**src/rtl/tinymind_run_ctrl.sv**
```systemverilog
// Run controller for the tinymind core: pulses the core reset for a fixed
// count, waits for a done_r rise, repeats for NUM_PASSES passes, with a watchdog.
module tinymind_run_ctrl #(
  parameter int NUM_PASSES   = 2,
  parameter int RESET_CYCLES = 5,
  parameter int TIMEOUT      = 64,
  localparam int PW = $clog2(NUM_PASSES + 1)
) (
  input  logic          clk,
  input  logic          rst_n,
  input  logic          start,
  input  logic          done_r,
  output logic          core_rst_n,
  output logic          busy,
  output logic [PW-1:0] pass_cnt,
  output logic          all_done,
  output logic          timeout_err,
  output logic [2:0]    state_dbg
);

  // start is a level sampled only in IDLE/FINISH/ERROR (no handshake back);
  // done_r is a level whose 0->1 transition, seen in RUN, completes a pass.

  localparam int HW = $clog2(RESET_CYCLES + 1);
  localparam int TW = $clog2(TIMEOUT + 1);

  localparam logic [2:0] S_IDLE   = 3'd0;
  localparam logic [2:0] S_HOLD   = 3'd1;
  localparam logic [2:0] S_RUN    = 3'd2;
  localparam logic [2:0] S_FINISH = 3'd3;
  localparam logic [2:0] S_ERROR  = 3'd4;

  localparam logic [HW-1:0] HOLD_LAST = HW'(RESET_CYCLES - 1);
  localparam logic [TW-1:0] WD_LAST   = TW'(TIMEOUT - 1);
  localparam logic [PW-1:0] NP        = PW'(NUM_PASSES);

  logic [2:0]    state_q, state_d;
  logic [HW-1:0] hold_cnt_q, hold_cnt_d;
  logic [TW-1:0] wd_cnt_q, wd_cnt_d;
  logic [PW-1:0] pass_cnt_q, pass_cnt_d;
  logic [PW-1:0] pass_next;
  logic          done_q, done_d;
  logic          core_rst_n_q, core_rst_n_d;
  logic          busy_q, busy_d;
  logic          all_done_q, all_done_d;
  logic          timeout_err_q, timeout_err_d;
  logic          rise;

  always_comb begin
    state_d       = state_q;
    hold_cnt_d    = hold_cnt_q;
    wd_cnt_d      = wd_cnt_q;
    pass_cnt_d    = pass_cnt_q;
    core_rst_n_d  = core_rst_n_q;
    all_done_d    = all_done_q;
    timeout_err_d = timeout_err_q;
    done_d        = done_r;
    rise          = done_r & ~done_q;
    pass_next     = pass_cnt_q + 1'b1;

    case (state_q)
      S_IDLE: begin
        core_rst_n_d  = 1'b0;
        pass_cnt_d    = '0;
        all_done_d    = 1'b0;
        timeout_err_d = 1'b0;
        hold_cnt_d    = '0;
        if (start) state_d = S_HOLD;
      end
      S_HOLD: begin
        core_rst_n_d = 1'b0;
        if (hold_cnt_q == HOLD_LAST) begin
          state_d      = S_RUN;
          core_rst_n_d = 1'b1;
          wd_cnt_d     = '0;
        end else begin
          hold_cnt_d = hold_cnt_q + 1'b1;
        end
      end
      S_RUN: begin
        core_rst_n_d = 1'b1;
        wd_cnt_d     = wd_cnt_q + 1'b1;
        // A rise on the watchdog's last edge still counts as a completed pass.
        if (rise) begin
          pass_cnt_d = pass_next;
          if (pass_next == NP) begin
            state_d    = S_FINISH;
            all_done_d = 1'b1;
          end else begin
            state_d      = S_HOLD;
            core_rst_n_d = 1'b0;
            hold_cnt_d   = '0;
          end
        end else if (wd_cnt_q == WD_LAST) begin
          state_d       = S_ERROR;
          timeout_err_d = 1'b1;
          core_rst_n_d  = 1'b0;
        end
      end
      S_FINISH, S_ERROR: begin
        if (start) begin
          state_d       = S_HOLD;
          core_rst_n_d  = 1'b0;
          pass_cnt_d    = '0;
          all_done_d    = 1'b0;
          timeout_err_d = 1'b0;
          hold_cnt_d    = '0;
        end
      end
      default: begin
        state_d      = S_IDLE;
        core_rst_n_d = 1'b0;
      end
    endcase

    busy_d = (state_d == S_HOLD) || (state_d == S_RUN);
  end

  always_ff @(posedge clk or negedge rst_n) begin
    if (!rst_n) begin
      state_q       <= S_IDLE;
      hold_cnt_q    <= '0;
      wd_cnt_q      <= '0;
      pass_cnt_q    <= '0;
      done_q        <= 1'b0;
      core_rst_n_q  <= 1'b0;
      busy_q        <= 1'b0;
      all_done_q    <= 1'b0;
      timeout_err_q <= 1'b0;
    end else begin
      state_q       <= state_d;
      hold_cnt_q    <= hold_cnt_d;
      wd_cnt_q      <= wd_cnt_d;
      pass_cnt_q    <= pass_cnt_d;
      done_q        <= done_d;
      core_rst_n_q  <= core_rst_n_d;
      busy_q        <= busy_d;
      all_done_q    <= all_done_d;
      timeout_err_q <= timeout_err_d;
    end
  end

  assign core_rst_n  = core_rst_n_q;
  assign busy        = busy_q;
  assign pass_cnt    = pass_cnt_q;
  assign all_done    = all_done_q;
  assign timeout_err = timeout_err_q;
  assign state_dbg   = state_q;

endmodule
```
**config.mk**
```make
export PLATFORM = ihp-sg13g2
export DESIGN_NAME = tinymind_run_ctrl
export DESIGN_NICKNAME = d
export VERILOG_FILES = /design/src/rtl/tinymind_run_ctrl.sv
export SDC_FILE = /design/constraint.sdc
export NUM_CORES = 1
export LEC_CHECK = 0
export BUFFER_PORTS_ARGS = -buffer_cell sg13g2_buf_2
export CORE_MARGIN = 25
export CORE_UTILIZATION = 39
export CTS_CLUSTER_DIAMETER = 200
export DETAILED_ROUTE_END_ITERATION = 12
export PLACE_DENSITY = 0.64
export SYNTH_ARGS = -nofsm -noshare
export SYNTH_HDL_FRONTEND = slang
export SYNTH_SLANG_ARGS = --single-unit
```
**constraint.sdc**
```tcl
create_clock -name clk -period 1.65 [get_ports clk]
set_input_delay 0.0825 -clock clk [delete_from_list [all_inputs] [get_ports clk]]
set_output_delay 0.0825 -clock clk [all_outputs]
set_load 0.05 [all_outputs]
```
==> summary.md, run 1 <==
| Metric | Value |
|---|---|
| RSZ-0062 raised after global routing | `false` |
| Slew Limit Fails | `0` |
| CTS Buf Count | `5` |
| Pwr dens | `762 nW/um^2` |
| Required @ worst endpoint | `1.72 ns` |
| Vias in the first global route | `915` |
| R2R depth | `5` |
| H-tree depth | `2` |
| DRC | `0` |
| Overall Global Routing Usage | `3.48%` |
| Port-buffer cells | `12` |
| Slew headroom | `88.8%` |
| Setup TNS Final | `0 ns` |
| Yosys reg bits | `20` |
| Clk pin slew, worst setup/hold paths | `0.04 ns` |
| # clock sinks | `20` |
| Syn avg cell area | `15.7 sq um` |
| Crit path launch type | `input port` |
| Core footprint | `4740 sq um` |
| Area grow syn2layout | `9.86%` |
| Die width | `120 um` |
| Initial antenna violation count | `0` |
| Synth top cells by count | `dfrbpq_1 (20), o21ai_1 (20), a21oi_1 (11)` |
| Area leader, netlist | `dfrbpq_1` |
| CP Max Fanout | `7` |
| YS warnings | `1` |
| Final WL | `3.31 mm` |
| Smallest hold slack | `0.0986 ns` |
| Crit path kind | `in -> reg` |
| Synth cell types | `23` |
| Die Area | `14400 sq um` |
| Root buf cell | `buf_4` |
| Wire length on Metal3 | `1.56 mm` |
| Worst EP arrival | `1.31 ns` |
| I/O pin cnt | `13` |
| First-pass GRT wire length | `5.36 mm` |
| Final global-route overflow total | `0` |
| Post-synth design cell area | `1910 sq um` |
| Post-synthesis sequential area ratio | `51.2%` |
| GPL Wtd Cong | `0.480` |
| Vias | `891` |
| Post-CTS Resized | `0` |
| R2R Path Start | `wd_cnt_q[1]$_DFFE_PN0P_` |
| Top cell type's share of synthesized area | `51.2%` |
| CTS max path bufs | `2` |
| Status | `finished clean` |
| Tmin final | `1.24 ns` |
| Max cap viols | `0` |
| Initial Util | `40.4%` |
| Worst-Skew Late Latency | `0.19 ns` |
| Final hold violations | `0` |
| Post-Syn Instances | `122` |
| Pin count of the biggest net entering global routing | `9` |
| Ratio of cells with drive above 1 in the final layout | `14.2%` |
| Tapcells | `0` |
| Rows | `18` |
| Skew final | `0.00466 ns` |
| Final period utilization | `75.2%` |
| Worst hold path class | `in -> async` |
| Max VDD drop | `0.00875 V` |
| Chip Height | `120 um` |
| Iter 0 DRT Violations | `54` |
| Worst-Margin Slew | `0.281 ns` |
| Leading post-synthesis cells by cell area | `dfrbpq_1 (51%), o21ai_1 (9.5%), a21oi_1 (5.2%)` |
| Top FF cell, synth | `dfrbpq_1` |
| Routed Metal2 length | `1.70 mm` |
| HPWL after detailed placement | `2.48 mm` |
| DR top layer | `Metal4` |
| Vias per cell | `6.32` |
| Drt first pass iters | `4` |
| Avg WL per Cell | `23.5 um` |
| DR WL Metal4 | `53 um` |
| CTS tree | `built` |
| FMAX | `0.806 GHz` |
| Layout Nets | `147` |
| Final ANT Viol Nets | `0` |
| Critical R2R Capture | `busy$_DFF_PN0_` |
| Post-CTS setup buffer count | `0` |
| R2R setup slack | `0.43 ns` |
| Max-fanout violation count | `0` |
| Inserted Diodes | `0` |
| Post-Synthesis Net Count | `126` |
| Fin util | `44.4%` |
| Final setup fails | `0` |
| Leak | `0.170 uW` |
| Setup crit end kind | `flip-flop` |
==> per-stage QoR <==
step	power (uW)	setup WS (ns)	std cells	cell area, sq um
after floorplan	1280	0.454	122	1910
after global placement	1380	0.486	135	2010
after detailed placement	1390	0.449	135	2010
after CTS	1610	0.423	141	2100
after global routing	1700	0.322	141	2100
final	1600	0.409	141	2100
==> how the worst max path moves through the flow <==
stage | from | to | slack, ns | cells past startpoint
floorplan | state_dbg[0]$_DFF_PN0_ | wd_cnt_q[6]$_DFFE_PN0P_ | 0.45 | 6
finish | done_r | busy$_DFF_PN0_ | 0.41 | 7
global route | done_r | core_rst_n$_DFFE_PN0P_ | 0.32 | 7
global placement | state_dbg[0]$_DFF_PN0_ | busy$_DFF_PN0_ | 0.49 | 6
CTS | done_r | busy$_DFF_PN0_ | 0.42 | 7
detailed placement | wd_cnt_q[1]$_DFFE_PN0P_ | busy$_DFF_PN0_ | 0.45 | 5
==> flip-flops by register name, indices dropped and copies added, names as in the netlist <==
name	count
all_done	1
busy	1
timeout_err	1
state_dbg	3
wd_cnt_q	7
hold_cnt_q	3
done_q	1
pass_cnt	2
core_rst_n	1
==> worst max-delay path, cell delays in order <==
cell and delay [ns]:
dlygate4sd3_1 0.34, buf_2 0.07, nor2b_1 0.26, nand2_1 0.18
o21ai_1 0.13, a22oi_1 0.13, xnor2_1 0.12
==> cell families after synthesis <==
| family | count (synthesis) | synth area share, % |
|---|---|---|
| simple gates | 48 | 21.9 |
| flops | 20 | 51.2 |
| xor+xnor | 2 | 1.52 |
| compound gates | 41 | 21.0 |
| buf+inv | 11 | 4.36 |
==> area by class of cell <==
type / count / area, sq um
inverter: 7 / 38.1
multi-input combinational: 91 / 851
sequential: 20 / 980
fill: 310 / 2630
clock buffer: 5 / 72.6
timing repair buffer: 18 / 161
==> report_power, final <==
part	switching [uW]	total, uW	internal [uW]
Sequential	68.1	873	805
Combinational	319	510	190
Clock	108	220	111
Total	496	1600	1110
==> layer usage <==
layer   up-vias  global-route usage (%)
Metal4        0                       0
Metal3       18                    5.98
Metal5        -                       0
Metal1      476                       -
Metal2      397                    8.20
==> placed cells by master, fill, tap and decap left out <==
master         synthesis  final
a21o_1                 5      5
nor3_1                 5      5
nand3_1                3      3
nand2b_1               5      5
a22oi_1                4      4
nand2_1                8      8
nor2b_1                7      7
a21oi_1               11     11
o21ai_1               20     20
buf_1                  3      5
and2_1                 4      4
or3_2                  1      1
xor2_1                 1      1
nand3b_1               1      1
buf_4                  0      5
nor2_1                10     10
and2_2                 1      1
or2_1                  2      2
a21oi_2                1      1
inv_1                  7      7
buf_2                  0     12
xnor2_1                1      1
dfrbpq_1              20     20
and4_1                 1      1
dlygate4sd3_1          0      1
==> what timing repair did <==
action                                  CTS  global route
hold buffers                              1             0
hold endpoints to repair                  1             0
endpoints found under the setup margin    0             0
No activity file was read; power rests on OpenSTA's default activity.
==> run 2: changes to the inputs <==
clock period = 1.2 ns   (was 1.65 ns; I/O delays follow)
==> summary.md, run 2 (synthesis gave the netlist of run 1 again) <==
| Metric | Value |
|---|---|
| Status | `finished clean` |
| Root buf cell | `buf_4` |
| Crit path kind | `reg -> reg` |
| Max VDD drop | `0.00582 V` |
| Wire length on Metal3 | `1.49 mm` |
| Tapcells | `0` |
| Initial Util | `40.4%` |
| Slew Limit Fails | `0` |
| CTS Buf Count | `5` |
| FMAX | `0.908 GHz` |
| Slew headroom | `90.7%` |
| Vias per cell | `5.89` |
| Iter 0 DRT Violations | `44` |
| Final setup fails | `0` |
| Vias in the first global route | `893` |
| DRC | `0` |
| Worst hold path class | `in -> async` |
| I/O pin cnt | `13` |
| Design area | `2170 sq um` |
| Max cap viols | `0` |
| Setup crit end kind | `flip-flop` |
| Worst path cell trace | `and4_1 -> and2_2 -> nand3b_1 -> a22oi_1 -> xnor2_1` |
| Critical path's largest stage delay | `0.20 ns` |
| Ratio of cells with drive above 1 in the final layout | `15.3%` |
| DR WL Metal4 | `53 um` |
| Pin count of the biggest net entering global routing | `9` |
| Die width | `120 um` |
| Port-buffer cells | `12` |
| Worst-Margin Slew | `0.234 ns` |
| Worst-Skew Late Latency | `0.18 ns` |
| H-tree depth | `2` |
| Placed Area | `2050 sq um` |
| Routed Metal2 length | `1.68 mm` |
| Rows | `18` |
| DP Worst Slack | `0.0162 ns` |
| Final ANT Viol Nets | `0` |
| Avg WL per Cell | `21.5 um` |
| Final period utilization | `91.8%` |
| Leak | `0.169 uW` |
| # clock sinks | `20` |
| RSZ-0062 raised after global routing | `false` |
| Initial antenna violation count | `0` |
| Final global-route overflow total | `0` |
| CP Max Fanout | `4` |
| Chip Height | `120 um` |
| CTS max path bufs | `2` |
| WP depth | `5` |
| CTS tree | `built` |
| GPL Wtd Cong | `0.480` |
| Final Power | `2210 uW` |
| First-pass GRT wire length | `5.28 mm` |
| Required @ worst endpoint | `1.26 ns` |
| Layout Nets | `156` |
| Skew final | `0.00202 ns` |
| Core footprint | `4740 sq um` |
| HPWL after detailed placement | `2.46 mm` |
| Critical path's slowest cell | `dfrbpq_2` |
| Crit path launch type | `flip-flop` |
| Worst EP arrival | `1.16 ns` |
| Vias | `884` |
| FILL cells | `293` |
| Multi-input logic area | `851 sq um` |
| Commonest non-fill, non-tap cell in the layout | `o21ai_1` |
| Pwr dens | `1020 nW/um^2` |
| Inserted Diodes | `0` |
| Overall Global Routing Usage | `3.39%` |
| Area grow syn2layout | `13.6%` |
| Die Area | `14400 sq um` |
| R2R depth | `5` |
| Final WL | `3.23 mm` |
| WP buf/inv | `0` |
| Setup TNS Final | `0 ns` |
| Tmin final | `1.10 ns` |
| Largest reg by FF count | `wd_cnt_q` |
| Clk pin slew, worst setup/hold paths | `0.04 ns` |
| Most frequent cells in the layout | `o21ai_1 (20), dfrbpq_1 (18), buf_2 (13), buf_1 (13), a21oi_1 (11)` |
| Final hold violations | `0` |
| Register area | `983 sq um` |
| Max reg flops | `7` |
| Drt first pass iters | `4` |
| Max-fanout violation count | `0` |
| Top cell family by delay on the critical path | `simple AND/OR/NAND/NOR gates` |
| Min setup slack post-route | `0.0983 ns` |
-- run 2: cell count changes in the layout (fill, tap and decap cells not counted), sizes merged --
cell  before  now
buf       22   31
-- run 2: power breakdown --
group	switching [uW]	internal [uW]	total, uW
registers	87.1	1110	1200
logic	444	284	728
clock network	137	153	290
-- run 2: final timing paths --
kind | from | to | slack, ns
min reg2reg | all_done$_DFFE_PN0P_ | all_done$_DFFE_PN0P_ | 0.29
max reg2reg | wd_cnt_q[3]$_DFFE_PN0P_ | busy$_DFF_PN0_ | 0.1
max in group asynchronous | rst_n | state_dbg[0]$_DFF_PN0_ | 0.81
max | wd_cnt_q[3]$_DFFE_PN0P_ | busy$_DFF_PN0_ | 0.1
min | rst_n | hold_cnt_q[0]$_DFFE_PN0P_ | 0.09
min in group clk | start | core_rst_n$_DFFE_PN0P_ | 0.11
-- run 2: worst reg2reg max path, delay by kind of cell, from the launching register on --
kind	cells	stage delay (ns)
AND/OR/NAND/NOR	3	0.48
flip-flops	1	0.20
AO/OA/AOI/OAI	1	0.18
XOR/XNOR	1	0.12
-- run 2: area by class of cell --
class / count / area share [%]
flip-flops and latches: 20 / 45.2
multi-input cells: 91 / 39.1
repair buffers: 27 / 10.5
clock buffers: 5 / 3.34
inverters: 7 / 1.75
-- run 2: metrics by stage --
step | util (%) | hold WS (ns) | std cells
3_3_place_gp | 43.3 | 0.157 | 140
5_1_grt | 45.9 | 0.0832 | 150
4_1_cts | 45.2 | 0.0826 | 146
3_5_place_dp | 43.3 | 0.157 | 140
2_1_floorplan | - | 0.0922 | 122
6_report | 45.9 | 0.0897 | 150
-- run 2: routing by layer --
metal   vias up  global-route usage [%]  share of wire [%]
Metal5        -                       0                  0
Metal4        0                       0                1.6
Metal3       12                    5.88                 46
Metal2      382                    7.90                 52
Metal1      490                       -                  -
-- run 2: repair_timing --
action / CTS / global route
gates resized for setup: 0 / 2
hold endpoints to repair: 1 / 0
hold buffers: 1 / 0
setup buffers: 0 / 4
endpoints found under the setup margin: 0 / 4
==> run 3: changes to the inputs <==
ABC_AREA = 1   (was unset)
==> summary.md, run 3 <==
| Metric | Value |
|---|---|
| # clock sinks | `20` |
| Max cap viols | `0` |
| HPWL after detailed placement | `2.36 mm` |
| Final Power | `2120 uW` |
| Vias | `814` |
| Ratio of cells with drive above 1 in the final layout | `20.7%` |
| Final WL | `2.92 mm` |
| Pwr dens | `1030 nW/um^2` |
| Final period utilization | `87.4%` |
| Synth top cells by count | `dfrbpq_1 (20), nand2_1 (19), inv_1 (15)` |
| Clk pin slew, worst setup/hold paths | `0.06 ns` |
| DRC | `0` |
| Worst-Margin Slew | `0.239 ns` |
| Inserted Diodes | `0` |
| Leading post-synthesis cells by cell area | `dfrbpq_1 (54%), nand2_1 (7.5%), o21ai_1 (5.5%)` |
| FMAX | `0.954 GHz` |
| First-pass GRT wire length | `4.91 mm` |
| Crit path launch type | `flip-flop` |
| Final ANT Viol Nets | `0` |
| Avg WL per Cell | `20.1 um` |
| Synth cell types | `20` |
| Post-Synthesis Net Count | `125` |
| CTS max path bufs | `2` |
| CTS Buf Count | `5` |
| RSZ-0062 raised after global routing | `false` |
| R2R setup slack | `0.15 ns` |
| Die width | `119 um` |
| Tapcells | `0` |
| Setup TNS Final | `0 ns` |
| Status | `finished clean` |
| Syn avg cell area | `15.1 sq um` |
| Post-synthesis sequential area ratio | `53.5%` |
| Smallest hold slack | `0.0792 ns` |
| Leak | `0.151 uW` |
| Final setup fails | `0` |
| Multiplexer area fraction after synthesis | `0%` |
| Post-synth design cell area | `1830 sq um` |
| Area grow syn2layout | `12.2%` |
| Initial antenna violation count | `0` |
| I/O pin cnt | `13` |
| Simple-Gate Fraction of Synth Area | `31.1%` |
| Most frequent cells in the layout | `dfrbpq_1 (20), nand2_1 (19), buf_2 (18), inv_1 (15)` |
| Crit path kind | `reg -> reg` |
| Top FF cell, synth | `dfrbpq_1` |
| Vias per cell | `5.61` |
| R2R depth | `9` |
| CP Max Fanout | `6` |
| Chip Height | `119 um` |
| YS warnings | `1` |
| Iter 0 DRT Violations | `56` |
| Top cell type's share of synthesized area | `53.5%` |
| Critical R2R Capture | `busy$_DFF_PN0_` |
| Required @ worst endpoint | `1.28 ns` |
| Drt first pass iters | `2` |
| Setup crit end kind | `flip-flop` |
| Slew headroom | `90.5%` |
| Rows | `17` |
| Vias in the first global route | `857` |
| Worst-Skew Late Latency | `0.19 ns` |
| Core footprint | `4350 sq um` |
| XOR/XNOR share of the synthesized area | `0.793%` |
| Tmin final | `1.05 ns` |
| Area leader, netlist | `dfrbpq_1` |
| Max reg flops | `7` |
| Final global-route overflow total | `0` |
| Pin count of the biggest net entering global routing | `9` |
| CTS tree | `built` |
| Initial Util | `42.1%` |
| Overall Global Routing Usage | `3.20%` |
| Commonest non-fill, non-tap cell in the layout | `dfrbpq_1` |
| Layout Nets | `151` |
| Yosys reg bits | `20` |
| Worst hold path class | `in -> async` |
| Final hold violations | `0` |
| Skew final | `0.00910 ns` |
| Compound-gate portion of the synthesized area | `9.11%` |
| Largest reg by FF count | `wd_cnt_q` |
| Post-Syn Instances | `121` |
| Root buf cell | `buf_2` |
| Die Area | `14000 sq um` |
| Max VDD drop | `0.00665 V` |
| Worst EP arrival | `1.13 ns` |
| Port-buffer cells | `12` |
| Max-fanout violation count | `0` |
| R2R Path Start | `state_dbg[1]$_DFF_PN0_` |
| H-tree depth | `2` |
| GPL Wtd Cong | `0.464` |
| Largest family of logic cells by synthesized area | `simple AND/OR/NAND/NOR gates` |
| Top-count cell post-synth | `dfrbpq_1` |
| Slew Limit Fails | `0` |
## run 3: cell types whose count changed in the layout (fill, tap and decap cells not counted), sizes merged, moves of 3 or more
| cell | change |
|---|---|
| nand2 | +17 |
| inv | +10 |
| o21ai | -9 |
| buf | -8 |
| a21oi | -7 |
| nand3 | +7 |
| a21o | -5 |
| and2 | -5 |
| nor3 | -3 |
## run 3: worst max-delay path by stage
stage	start	cells past startpoint	end	slack (ns)
2_1_floorplan	state_dbg[0]$_DFF_PN0_	7	wd_cnt_q[6]$_DFFE_PN0P_	0.13
4_1_cts	wd_cnt_q[0]$_DFFE_PN0P_	6	busy$_DFF_PN0_	0.12
6_report	state_dbg[1]$_DFF_PN0_	9	busy$_DFF_PN0_	0.15
3_3_place_gp	wd_cnt_q[0]$_DFFE_PN0P_	7	busy$_DFF_PN0_	0.10
3_5_place_dp	wd_cnt_q[0]$_DFFE_PN0P_	6	busy$_DFF_PN0_	0.13
5_1_grt	state_dbg[1]$_DFF_PN0_	7	pass_cnt[1]$_DFFE_PN0P_	0.02
## run 3: per-layer routing
layer / wire length (um) / GRT usage, %
Metal2: 1600 / 7.72
Metal3: 1290 / 5.35
Metal4: 27 / 0
Metal5: 0 / 0
## run 3: cell families (layout without fill, tap and decap cells)
group                     count (synthesis)  after routing
buffers and inverters                    17             41
and+or+nand+nor                          65             65
xor gates and xnor gates                  1              1
DFF                                      20             20
AOI/OAI and AO/OA                        18             18
## run 3: area by class of cell
class / count / area (sq um)
fill: 267 / 2300
timing repair buffer: 19 / 171
sequential: 20 / 980
inverter: 17 / 99.8
multi-input combinational: 84 / 758
clock buffer: 5 / 45.4
## run 3: report_power, final
part | total [uW] | switching [uW] | internal, uW
Sequential | 1190 | 68.7 | 1120
Combinational | 707 | 468 | 239
Clock | 216 | 133 | 82.8
Total | 2120 | 670 | 1450
## run 3: critical path, stage by stage (launching register included)
cell	delay, ns
dfrbpq_1	0.23
inv_1	0.05
nor2_2	0.09
nand2_2	0.14
nor2b_2	0.10
nand2b_1	0.09
nor2b_1	0.11
nand2_2	0.05
nand2_2	0.04
nand2_1	0.04
## run 3: per-stage QoR
step | setup slack, ns | instances | utilization (%) | cell area [sq um]
after floorplan | 0.125 | 121 | - | 1830
after global placement | 0.103 | 137 | 45.3 | 1970
after detailed placement | 0.134 | 137 | 45.3 | 1970
after CTS | 0.120 | 143 | 46.7 | 2030
after global routing | 0.0227 | 145 | 47.2 | 2050
final | 0.152 | 145 | 47.2 | 2050
## run 3: what timing repair did
action / in CTS / in global routing
setup buffers: 0 / 2
endpoints found under the hold margin: 1 / 0
hold buffers: 1 / 0
endpoints found under the setup margin: 0 / 1
gates resized for setup: 0 / 1
